===== config.mk =====
export PLATFORM = ihp-sg13g2
export DESIGN_NAME = axis2fib_txwr
export DESIGN_NICKNAME = d
export VERILOG_FILES = /design/src/rtl/fib_axis_pkg.sv /design/src/rtl/fib_keep_popcnt.sv /design/src/rtl/axis2fib_txwr.sv
export SDC_FILE = /design/constraint.sdc
export NUM_CORES = 1
export LEC_CHECK = 0
export ABC_AREA = 1
export BUFFER_PORTS_ARGS = -buffer_cell sg13g2_buf_2
export CORE_ASPECT_RATIO = 0.9
export CORE_MARGIN = 25
export CORE_UTILIZATION = 49
export DETAILED_ROUTE_END_ITERATION = 10
export GPL_TIMING_DRIVEN = 0
export PLACE_DENSITY = 0.9
export SLEW_MARGIN = 20
export SYNTH_ARGS = -nofsm -noshare
export SYNTH_HDL_FRONTEND = slang
export SYNTH_SLANG_ARGS = --single-unit

===== constraint.sdc =====
create_clock -name clk_fib -period 5.32 [get_ports clk_fib]
set_clock_uncertainty 0.1 [all_clocks]
set_input_delay 1.064 -clock clk_fib [delete_from_list [all_inputs] [get_ports clk_fib]]
set_output_delay 1.064 -clock clk_fib [all_outputs]
set_load 0.005 [all_outputs]

===== src/rtl/fib_axis_pkg.sv =====
// Shared constants and types for the FIB AXI-Stream bridges.
package fib_axis_pkg;

   localparam int unsigned DATA_WIDTH     = 256;
   localparam int unsigned BCNT_WIDTH     = 64;
   localparam int unsigned BYTES_PER_WORD = 32;
   localparam int unsigned BYTE_CNT_W     = 16;

   // One-hot TX ingress states
   typedef enum logic [2:0] {
      ST_IDLE = 3'b001,
      ST_DATA = 3'b010,
      ST_CNT  = 3'b100
   } state_e;

   // Number of FIFO words needed to hold a packet of max_bytes bytes
   function automatic int unsigned max_words(input int unsigned max_bytes);
      return (max_bytes + BYTES_PER_WORD - 1) / BYTES_PER_WORD;
   endfunction

endpackage


===== src/rtl/fib_keep_popcnt.sv =====
// Combinational byte-enable population count (tkeep -> number of valid bytes).
module fib_keep_popcnt #(
   parameter  int unsigned KEEP_W = 32,
   localparam int unsigned CNT_W  = $clog2(KEEP_W + 1)
) (
   input  logic [KEEP_W-1:0] keep_i,
   output logic [CNT_W-1:0]  cnt_o
);

   // Sum every enable bit
   always_comb begin
      cnt_o = '0;
      for (int i = 0; i < KEEP_W; i++) begin
         cnt_o = cnt_o + CNT_W'(keep_i[i]);
      end
   end

endmodule


===== src/rtl/axis2fib_txwr.sv =====
// TX ingress: AXI-Stream packets into the data FIFO (wf) plus one byte-count
// entry per packet into the count FIFO (wcf), written only after the packet.
module axis2fib_txwr
   import fib_axis_pkg::*;
#(
   parameter int unsigned DATA_WIDTH    = 256,
   parameter int unsigned BCNT_WIDTH    = 64,
   parameter int unsigned WF_AW         = 10,
   parameter int unsigned MAX_PKT_BYTES = 9600
) (
   input  logic                    clk_fib,
   input  logic                    reset_,
   input  logic [DATA_WIDTH-1:0]   s_axis_tdata,
   input  logic [DATA_WIDTH/8-1:0] s_axis_tkeep,
   input  logic                    s_axis_tvalid,
   input  logic                    s_axis_tlast,
   output logic                    s_axis_tready,
   input  logic [WF_AW-1:0]        wrusedw_wf,
   input  logic                    wrfull_wcf,
   output logic                    wrreq_wf,
   output logic [DATA_WIDTH-1:0]   datain_wf,
   output logic                    wrreq_wcf,
   output logic [BCNT_WIDTH-1:0]   datain_wcf,
   output logic [31:0]             pkt_cnt,
   output logic                    err_trunc,
   output logic                    err_tkeep
);

   localparam int unsigned KEEP_W    = DATA_WIDTH / 8;
   localparam int unsigned PCNT_W    = $clog2(KEEP_W + 1);
   localparam int unsigned MAX_WORDS = max_words(MAX_PKT_BYTES);
   // Start a packet only if a maximum-size packet still fits, with slack for
   // the write pipeline.
   localparam int unsigned ROOM_THR  = (1 << WF_AW) - MAX_WORDS - 4;

   state_e                  state_q, state_d;
   logic                    run_q;
   logic                    room, beat_acc, beat_wr;
   logic [PCNT_W-1:0]       keep_cnt;
   logic [BYTE_CNT_W-1:0]   bytes_q, bytes_d;
   logic [15:0]             words_q, words_d;
   logic                    trunc_q, trunc_d;
   logic                    wrreq_wf_q, wrreq_wcf_q, err_trunc_q, err_tkeep_q;
   logic [DATA_WIDTH-1:0]   datain_wf_q;
   logic [BCNT_WIDTH-1:0]   datain_wcf_q;
   logic [31:0]             pkt_cnt_q;

   fib_keep_popcnt #(
      .KEEP_W (KEEP_W)
   ) u_popcnt (
      .keep_i (s_axis_tkeep),
      .cnt_o  (keep_cnt)
   );

   assign room     = (32'(wrusedw_wf) <= ROOM_THR) && !wrfull_wcf;
   assign beat_acc = s_axis_tvalid && s_axis_tready;
   // Beats past MAX_WORDS are still accepted but dropped
   assign beat_wr  = beat_acc && (words_q < 16'(MAX_WORDS));

   // State register
   always_ff @(posedge clk_fib or negedge reset_) begin
      if (!reset_) state_q <= ST_IDLE;
      else         state_q <= state_d;
   end

   // Next-state logic
   always_comb begin
      state_d = state_q;
      unique case (state_q)
         ST_IDLE: if (beat_acc) state_d = s_axis_tlast ? ST_CNT : ST_DATA;
         ST_DATA: if (beat_acc && s_axis_tlast) state_d = ST_CNT;
         ST_CNT:  state_d = ST_IDLE;
         default: state_d = ST_IDLE;
      endcase
   end

   // FSM outputs; run_q keeps tready low until the first edge after reset release
   always_comb begin
      s_axis_tready = 1'b0;
      unique case (state_q)
         ST_IDLE: s_axis_tready = room && run_q;
         ST_DATA: s_axis_tready = 1'b1;
         ST_CNT:  s_axis_tready = 1'b0;
         default: s_axis_tready = 1'b0;
      endcase
   end

   // Per-packet byte/word accumulation, cleared on the way back to IDLE
   always_comb begin
      bytes_d = bytes_q;
      words_d = words_q;
      trunc_d = trunc_q;
      if (state_q == ST_CNT) begin
         bytes_d = '0;
         words_d = '0;
         trunc_d = 1'b0;
      end else if (beat_wr) begin
         bytes_d = bytes_q + BYTE_CNT_W'(keep_cnt);
         words_d = words_q + 16'd1;
      end else if (beat_acc) begin
         trunc_d = 1'b1;
      end
   end

   // Counters and registered FIFO-side outputs
   always_ff @(posedge clk_fib or negedge reset_) begin
      if (!reset_) begin
         run_q        <= 1'b0;
         bytes_q      <= '0;
         words_q      <= '0;
         trunc_q      <= 1'b0;
         wrreq_wf_q   <= 1'b0;
         datain_wf_q  <= '0;
         wrreq_wcf_q  <= 1'b0;
         datain_wcf_q <= '0;
         pkt_cnt_q    <= '0;
         err_trunc_q  <= 1'b0;
         err_tkeep_q  <= 1'b0;
      end else begin
         run_q       <= 1'b1;
         bytes_q     <= bytes_d;
         words_q     <= words_d;
         trunc_q     <= trunc_d;
         wrreq_wf_q  <= beat_wr;
         if (beat_wr) datain_wf_q <= s_axis_tdata;
         wrreq_wcf_q <= (state_q == ST_CNT);
         if (state_q == ST_CNT) begin
            datain_wcf_q <= BCNT_WIDTH'(bytes_q);
            pkt_cnt_q    <= pkt_cnt_q + 32'd1;
         end
         err_trunc_q <= (state_q == ST_CNT) && trunc_q;
         err_tkeep_q <= beat_acc && !s_axis_tlast && (s_axis_tkeep != '1);
      end
   end

   assign wrreq_wf   = wrreq_wf_q;
   assign datain_wf  = datain_wf_q;
   assign wrreq_wcf  = wrreq_wcf_q;
   assign datain_wcf = datain_wcf_q;
   assign pkt_cnt    = pkt_cnt_q;
   assign err_trunc  = err_trunc_q;
   assign err_tkeep  = err_tkeep_q;

endmodule


# Yosys cells after proc, flatten, opt, wreduce, memory -nomap -nowiden
# Cells that the tools add are included.
[totals]
reg_bits = 345
latchBits = 0
ramBits = 0
mem_bits_ro = 0
inputBits = 303
out_inout_bits = 357
elab_cells = 81
n_memories = 0
[op_classes]
add_sub_neg = 34
n_mul = 0
div = 0
magnitude_cmp = 2
eq_ne = 7
shifts = 0
n_mux = 12
bitwise_logic = 0
n_reduce_logical = 14
[op_table]
columns = ["cell", "count"]
rows = [
  ["$add A6 B1 Y6", 30],
  ["$mux W16", 4],
  ["$add A32 B1 Y32 const B", 1],
  ["$ne A32 B32 Y1 const B", 1],
  ["$add A16 B1 Y16 const B", 1],
  ["$add A16 B6 Y16", 1],
  ["$lt A16 B9 Y1 const B", 1],
  ["$le A10 B10 Y1 const B", 1],
  ["$mux W3", 3],
  ["$logic_and A1 B1 Y1", 8],
  ["$pmux W3 S2", 1],
  ["$ne A2 B2 Y1 const B", 2],
  ["$reduce_and A2 Y1", 2],
  ["$reduce_bool A2 Y1", 2],
  ["$eq A3 B1 Y1 const B", 1],
  ["$eq A3 B2 Y1 const B", 1],
  ["$eq A3 B3 Y1 const B", 1],
  ["$mux W1", 3],
  ["$add A1 B1 Y2", 1],
  ["$logic_not A1 Y1", 2],
  ["$ne A2 B1 Y1 const B", 1],
  ["$pmux W1 S2", 1],
]

# Longest topological paths before layout
# Gate-level depths: netlist (run 1).
[depth]
ltp_word = 34
ltp_mapped = 45
depth_no_buf = 45

# Hierarchy
# From an unflattened synthesis (run 1), not the netlist that was laid out.
[unflattened]
hier_cells = 1247
hier_area_um2 = 27099.8
[modules_own_cells]
columns = ["module", "instances", "cells_each", "area_each_um2", "seq_area_each_um2"]
rows = [
  ["axis2fib_txwr", 1, 1016, 25058.6, 16901.1],
  ["fib_keep_popcnt", 1, 231, 2041.2, 0.0],
]

# Worst setup path after synthesis (run 1)
# No wires, ideal clock.
[synth_timing]
path_kind = "in2reg"
from = "in s_axis_tkeep[0]"
to = "reg bytes_q[15]"
setup_time_ns = 0.120
arrival_time_ns = 3.967
t_required_ns = 5.100
path_slack_ns = 1.133
stages = 33
n_path_buf = 0
cell_sequence = "inv_1 -> nand2_2 -> nand3_1 -> nand3_1 -> nand3_1 -> a21oi_1 -> xnor2_1 -> xnor2_1 -> xnor2_1 -> xor2_1 -> nand2_1 -> nand2_1 -> nand2_2 -> nand2_2 -> inv_1 -> nand2_1 -> nand3_1 -> nand2_2 -> xor2_1 -> xnor2_1 -> nor2_2 -> o21ai_1 -> a21oi_2 -> o21ai_1 -> nand2_2 -> nand2_2 -> nand2_2 -> nand2_2 -> nand3_1 -> nor3_2 -> nand3_1 -> nand2_1 -> nor2b_2"
[synth_between]
elab_chain_len = 34
[synth_lines]
columns = ["item", "line_no", "rtl"]
rows = [
  ["from (decl)", "axis2fib_txwr.sv:14", "input logic [DATA_WIDTH/8-1:0] s_axis_tkeep,"],
  ["$add A1 B1 Y2", "fib_keep_popcnt.sv:14", "cnt_o = cnt_o + CNT_W'(keep_i[i]);"],
  ["$add A6 B1 Y6 (30 in a row)", "fib_keep_popcnt.sv:14", ""],
  ["$add A16 B6 Y16", "axis2fib_txwr.sv:98", "bytes_d = bytes_q + BYTE_CNT_W'(keep_cnt);"],
  ["$mux W16", "axis2fib_txwr.sv:97", "end else if (beat_wr) begin"],
  ["$mux W16", "axis2fib_txwr.sv:93", "if (state_q == ST_CNT) begin"],
  ["to (signal assigned)", "axis2fib_txwr.sv:121", "bytes_q <= bytes_d;"],
  ["to (decl)", "axis2fib_txwr.sv:40", "logic [BYTE_CNT_W-1:0] bytes_q, bytes_d;"],
]
# No other way between the ends. The select of a mux whose other input is x is not followed.
# A chain may end at the register's enable or synchronous reset.

# Final worst setup path (run 1)
[layout_timing]
from = "in s_axis_tkeep[18]"
to = "reg bytes_q[15]"
[layout_between]
elab_chain_len = 17
[layout_lines]
columns = ["item", "line_no"]
rows = [
  ["$add A6 B1 Y6 (14 in a row)", "fib_keep_popcnt.sv:14"],
  ["$add A16 B6 Y16", "axis2fib_txwr.sv:98"],
  ["$mux W16", "axis2fib_txwr.sv:97"],
  ["$mux W16", "axis2fib_txwr.sv:93"],
]
# No other way between the ends. The select of a mux whose other input is x is not followed.

==> results.toml, run 1 <==
[status]
status = "finished clean"

[finish]
final_net_count = 2289
final_cell_mix = "611 x buf_2, 345 x dfrbpq_1, 260 x mux2_1"
synthToLayoutAreaGrowth_pct = 33.99
antenna_cells = 0
post_route_cells_drive_above_1_share = 0.3477
mostFrequentLayoutCell = "buf_2"

[placed_design]
dp.final_hpwl_um = 63360
gp_congestion = 0.6428
dp_slack_ns = 0.5812
numPortBuffers = 611

[clocking]
cts_root_buf = "buf_8"
cts.clk_slew.worst_paths_ns = 0.03
h-tree-depth = 3
clockBufferDepth = 3
postCtsSetupBuffers = 0
cts_resized = 0
clock-sinks = 345
hold_buffers = 0
clkLatencyLatePin_ns = 0.31
cts_inserted_buffers = 53
cts_tree = "built"

[drt]
drt-total-wl_um = 79820
first_pass_iters = 4
drc = 0
vias_per_cell = 5.994
num_vias = 11930
drtIter0Drc = 755
antenna_left = 0
wire_per_inst_um = 40.11

[sta]
post-route-period-util = 0.8393
finalSetupViolations = 0
rsz0062_at_grt = "false"
fmax_mhz = 224.0
slew_violations = 0
tightestPinTransition_ns = 0.3646
fin_crit_ns = 4.465
finalHoldViolations = 0
drv_fanout = 0
layout_setup_ws_ns = 0.8548
slew_headroom = 0.8546

[setup_path]
crit_type = "input pin to register"
crit_arrival_ns = 4.56
cp-start-kind = "input pin"
critPathBufInv = 3
slowest_delay_ns = 0.22
slowest_stage = "nor3_2"
critPathCaptureType = "register"
cp_top_family = "simple AND/OR/NAND/NOR gates"
required_ns = 5.41
path_max_fanout = 5

[floorplan]
dieArea_um2 = 79920
start_util = 0.4951
std_cell_rows = 58
die-height_um = 270.7
pin_count = 660
core_area_um2 = 53560
tap_cells = 0
die_w_um = 295.2

[pwr]
peakVddDrop_mv = 3.056
finalPower_w = 0.008518
p_leak_nw = 1470
p_per_area_nw_per_um2 = 239.7

[flow_run]
drv_cap = 0

[global_route]
antenna_found_initial = 0
grt_max_degree = 9
grt_pass1_wl_um = 111300
grt_use_total = 0.1252
grt_overflow = 0
grt_pass1_vias = 12200

[synthesis]
netlist_instances = 1178
synthesis.area_um2 = 26520
ys_top_cells_by_area = "dfrbpq_1 64%, mux2_1 18%, nand2_1 2.4%"
ys_ff_latch = 345
yosys_warnings = 1
synth_area_per_cell_um2 = 22.51
ys_types = 31
synth_seq_area_share = 0.6373
netlist.area_leader.share = 0.6373
yosys.area.top_type = "dfrbpq_1"

[worst_hold_path]
hold_path.class = "register to register"
final timing paths:
check | slack [ns] | startpoint | end | depth (start not counted)
min | 0.17 | words_q[13] | words_q[13] | 2
min reg2reg | 0.17 | words_q[13] | words_q[13] | 2
max | 0.85 | s_axis_tkeep[18] | bytes_q[15] | 31
max reg2reg | 1.35 | state_q[1] | pkt_cnt[31] | 30
max in group asynchronous | 3.06 | reset_ | datain_wf[42] | 6
min in group asynchronous | 1.29 | reset_ | pkt_cnt[28] | 3
synth_stat cells:
library cell	instances
dfrbpq_1	345
mux2_1	260
inv_1	87
nand2_1	87
buf_1	83
nor2_1	56
xnor2_1	40
nand3_1	39
a21oi_1	35
o21ai_1	26
nor3_1	25
nor2b_1	22
xor2_1	20
nand2_2	13
nand2b_1	7
nand3b_1	5
or2_1	5
nand4_1	4
a21oi_2	3
and2_1	3
nor2_2	2
nor2b_2	2
a21o_1	1
and3_1	1
and4_1	1
buf_4	1
inv_2	1
nor3_2	1
or4_1	1
tiehi	1
tielo	1
area by class of cell:
cell class,instances,area (µm²)
Buffer,84,616.9
Clock buffer,58,2435
Clock inverter,1,5.443
Fill cell,2218,18030
Inverter,88,480.8
Multi-Input combinational cell,659,8506
Sequential cell,345,16900
Tie cell,49,355.6
Timing Repair Buffer,706,6232
per-stage QoR:
step	hold WS [ns]	instances	TNS (ns)	cell area (µm²)	util
3_3_place_gp	0.1633	1836	-15.85	32400	0.6049
4_1_cts	0.1762	1990	0	35530	0.6634
5_1_grt	0.1909	1990	0	35530	0.6634
2_1_floorplan	0.1537	1225	0	26860	-
6_report	0.1740	1990	0	35530	0.6634
3_5_place_dp	0.1677	1931	0	33090	0.6178
report_power, final:
group | internal [W] | switching (W)
sequential | 0.00432 | 0.000249
clock | 0.00146 | 0.000789
combinational | 0.000851 | 0.000850
total | 0.00663 | 0.00189
flip-flops by register name (all words and copies together), names as in the netlist:
register,flops
wrreq_wcf,1
trunc_q,1
bytes_q,16
err_tkeep,1
datain_wf,256
state_q,3
err_trunc,1
wrreq_wf,1
datain_wcf,16
pkt_cnt,32
run_q,1
words_q,16
worst reg2reg max path, delay by kind of cell (launching register included):
kind          cells  stage delay (ns)
simple gates     25             3.10
buf+inv           4             0.37
flops             1             0.18
xor+xnor          1             0.12
routing by layer:
metal	global-route usage	up-vias	part of all wire	wire, µm
Metal2	0.3112	5871	0.53	42360
Metal4	0.001185	2	0.025	2000
Metal3	0.2003	305	0.44	35380
Metal1	-	5750	-	-
Metal5	0.0004665	-	0.00099	79
kinds of logic (layout without fill, tap and decap cells):
group,after synthesis,in the layout,synth area share
AO/OA/AOI/OAI,65,65,0.02299
buffers and inverters,172,937,0.04139
flip-flops,345,345,0.6373
AND/OR/NAND/NOR,274,274,0.08703
other,2,49,0.0005473
XOR/XNOR,60,60,0.03284
multiplexers,260,260,0.1779
Power figures use the tool's default switching activity.
==> run 2: changes to the inputs <==
Settings changed: ABC_AREA 1 to 0, CORE_UTILIZATION 49 to 45, PLACE_DENSITY 0.9 to 0.86.
Clock period 5.32 ns to 3.7 ns, I/O delays scaled along.
==> run 2 against run 1 <==
Effect of this change: the run now ends with setup timing unresolved; global-route usage down 1.2 points; critical path depth up 1; wire length up 3.2%; critical endpoint is now bytes_q[3]; worst hold slack worse by 0.0013 ns; clock power is 43% higher.
==> results.toml, run 2 <==
[drt]
route.metal4.wl_um = 2313
antenna_left = 0
topRoutingLayerUsed = "Metal5"
wl_metal3_um = 36420
drt-total-wl_um = 82380
first_pass_iters = 5
drc = 0
wire_per_inst_um = 39.28
num_vias = 12670
vias_per_cell = 6.040
drtIter0Drc = 876
metal2_length_um = 43610

[sta]
layout_setup_ws_ns = -0.1625
fmax_mhz = 258.9
slew_violations = 0
fin_crit_ns = 3.863
finalSetupViolations = 12
post-route-period-util = 1.044
slew_headroom = 0.8747
finalHoldViolations = 0
drv_fanout = 0
rsz0062_at_grt = "true"
tightestPinTransition_ns = 0.3141

[setup_path]
required_ns = 3.79
crit_arrival_ns = 3.95
critPathCaptureType = "register"
path_max_fanout = 3
cp-start-kind = "input pin"
cp_common_cell = "buf_1"
slowest_stage = "a221oi_1"
slowest_delay_ns = 0.20
crit_type = "input pin to register"

[synthesis]
yosys_warnings = 1
netlist_instances = 1214
netlist.area_leader.share = 0.6056
ys_ff_latch = 345
ys_top_cells_by_area = "dfrbpq_1 61%, mux2_1 18%, xnor2_1 3.4%"
synth_top_flop_cell = "dfrbpq_1"
synthesis.area_um2 = 27910
yosys.area.top_type = "dfrbpq_1"
synth_area_per_cell_um2 = 22.99
yosysMostFrequentCell = "dfrbpq_1"
ys_types = 41
synth_seq_area_share = 0.6056
synth_top_cells_by_count = "345 x dfrbpq_1, 274 x mux2_1, 91 x buf_1, 66 x nand2_1, 66 x xnor2_1"

[floorplan]
die-height_um = 286.3
die_w_um = 312.5
tap_cells = 0
core_area_um2 = 61310
pin_count = 660
std_cell_rows = 62
start_util = 0.4552
dieArea_um2 = 89450

[status]
status = "complete, but fails checks"
violations = "setup timing"

[placed_design]
numPortBuffers = 598
dp.final_hpwl_um = 64880
dp.cells = 1960
gp_congestion = 0.6571

[global_route]
grt_pass1_wl_um = 112200
grt_pass1_vias = 12700
grt_max_degree = 11
grt_overflow = 0
antenna_found_initial = 0
grt_use_total = 0.1131

[clocking]
cts.clk_slew.worst_paths_ns = 0.03
hold_buffers = 0
clock-sinks = 345
clkLatencyLatePin_ns = 0.32
h-tree-depth = 3
cts_tree = "built"
cts_inserted_buffers = 53
cts_root_buf = "buf_8"
clockBufferDepth = 3

[finish]
fin_cells = 2097
largest_register_ffs = 256
synthToLayoutAreaGrowth_pct = 35.06
post_route_cells_drive_above_1_share = 0.3472
mostFrequentLayoutCell = "buf_2"
antenna_cells = 0
fin_util = 0.6148
n_fill_cell = 2805
final_net_count = 2396
final_cell_mix = "619 x buf_2, 345 x dfrbpq_1, 274 x mux2_1"

[pwr]
peakVddDrop_mv = 7.446
p_leak_nw = 1822
p_per_area_nw_per_um2 = 359.3

[worst_hold_path]
hold_path.class = "register to register"

[flow_run]
drv_cap = 0
## run 2: cell count changes after synthesis, sizes merged, moves of 13 or more
cell	delta
buf	+26
nor2b	-17
nand2	-31
mux2	+15
xnor2	+26
nand3	-23
nor3	-14
a221oi	+13
nor4	+13
and2	+26
o21ai	+16
inv	-57
## run 2: area by class of cell
class                   instances  area, µm²  share of cell area
flip-flops and latches        345      16900              0.4484
multi-input cells             726       9865              0.2617
repair buffers                778       6926              0.1837
clock buffers                  58       2435             0.06460
plain buffers                 109       1036             0.02749
tie cells                      49      355.6            0.009435
inverters                      31      168.7            0.004477
clock inverters                 1      5.443           0.0001444
## run 2: metrics by stage
| step | cell area, µm² | TNS (ns) | hold WS, ns | total power (W) | setup slack [ns] |
|---|---|---|---|---|---|
| after floorplan | 28270 | -0.5971 | 0.1478 | 0.008221 | -0.08276 |
| after CTS | 37370 | -0.04816 | 0.1742 | 0.01308 | -0.01651 |
| after detailed placement | 34430 | -10.20 | 0.1671 | 0.009546 | -0.9710 |
| after global routing | 37690 | -3.078 | 0.1798 | 0.01402 | -0.3411 |
| after global placement | 33700 | -445.66 | 0.1626 | 0.009455 | -1.430 |
| final | 37690 | -1.295 | 0.1728 | 0.01354 | -0.1625 |
## run 2: logic make-up after synthesis
logic type	after synthesis	synth area share
DFF	345	0.6056
muxes	275	0.1789
and+or+nand+nor	255	0.08368
buffers and inverters	141	0.04402
AOI/OAI and AO/OA	98	0.03634
xor gates and xnor gates	98	0.05097
other	2	0.0005201
## run 2: what timing repair did
item / CTS / global route
endpoints found under the setup margin: 12 / 15
pin swaps: 25 / 38
hold endpoints to repair: 0 / 0
gates resized for setup: 17 / 16
setup buffers: 47 / 35
## run 2: critical path, delay by kind of cell
kind,cells,cell delay [ns]
simple gates,3,0.41
compound gates,6,0.55
xor+xnor,7,0.98
buf+inv,16,1.23
## run 2: worst paths after layout
kind                       slack [ns]  cells after the start              to             start
setup / recovery                -0.16                     32      bytes_q[3]  s_axis_tkeep[24]
hold / removal                   0.17                      1     words_q[12]       words_q[12]
setup reg to reg                 0.33                     19     pkt_cnt[31]        state_q[2]
hold reg to reg                  0.17                      1     words_q[12]       words_q[12]
max in group asynchronous        1.69                      6  datain_wf[218]            reset_
min in group asynchronous        0.92                      3      words_q[5]            reset_
## run 2: where the power goes
group          internal, W  switching [W]
registers          0.00620       0.000351
clock network      0.00209        0.00113
logic              0.00194        0.00183
total               0.0102        0.00331
## run 2: metal layers
metal,global-route usage,up-vias
Metal5,0,-
Metal4,0.001203,4
Metal3,0.1793,358
Metal2,0.2828,6148
Metal1,-,6156
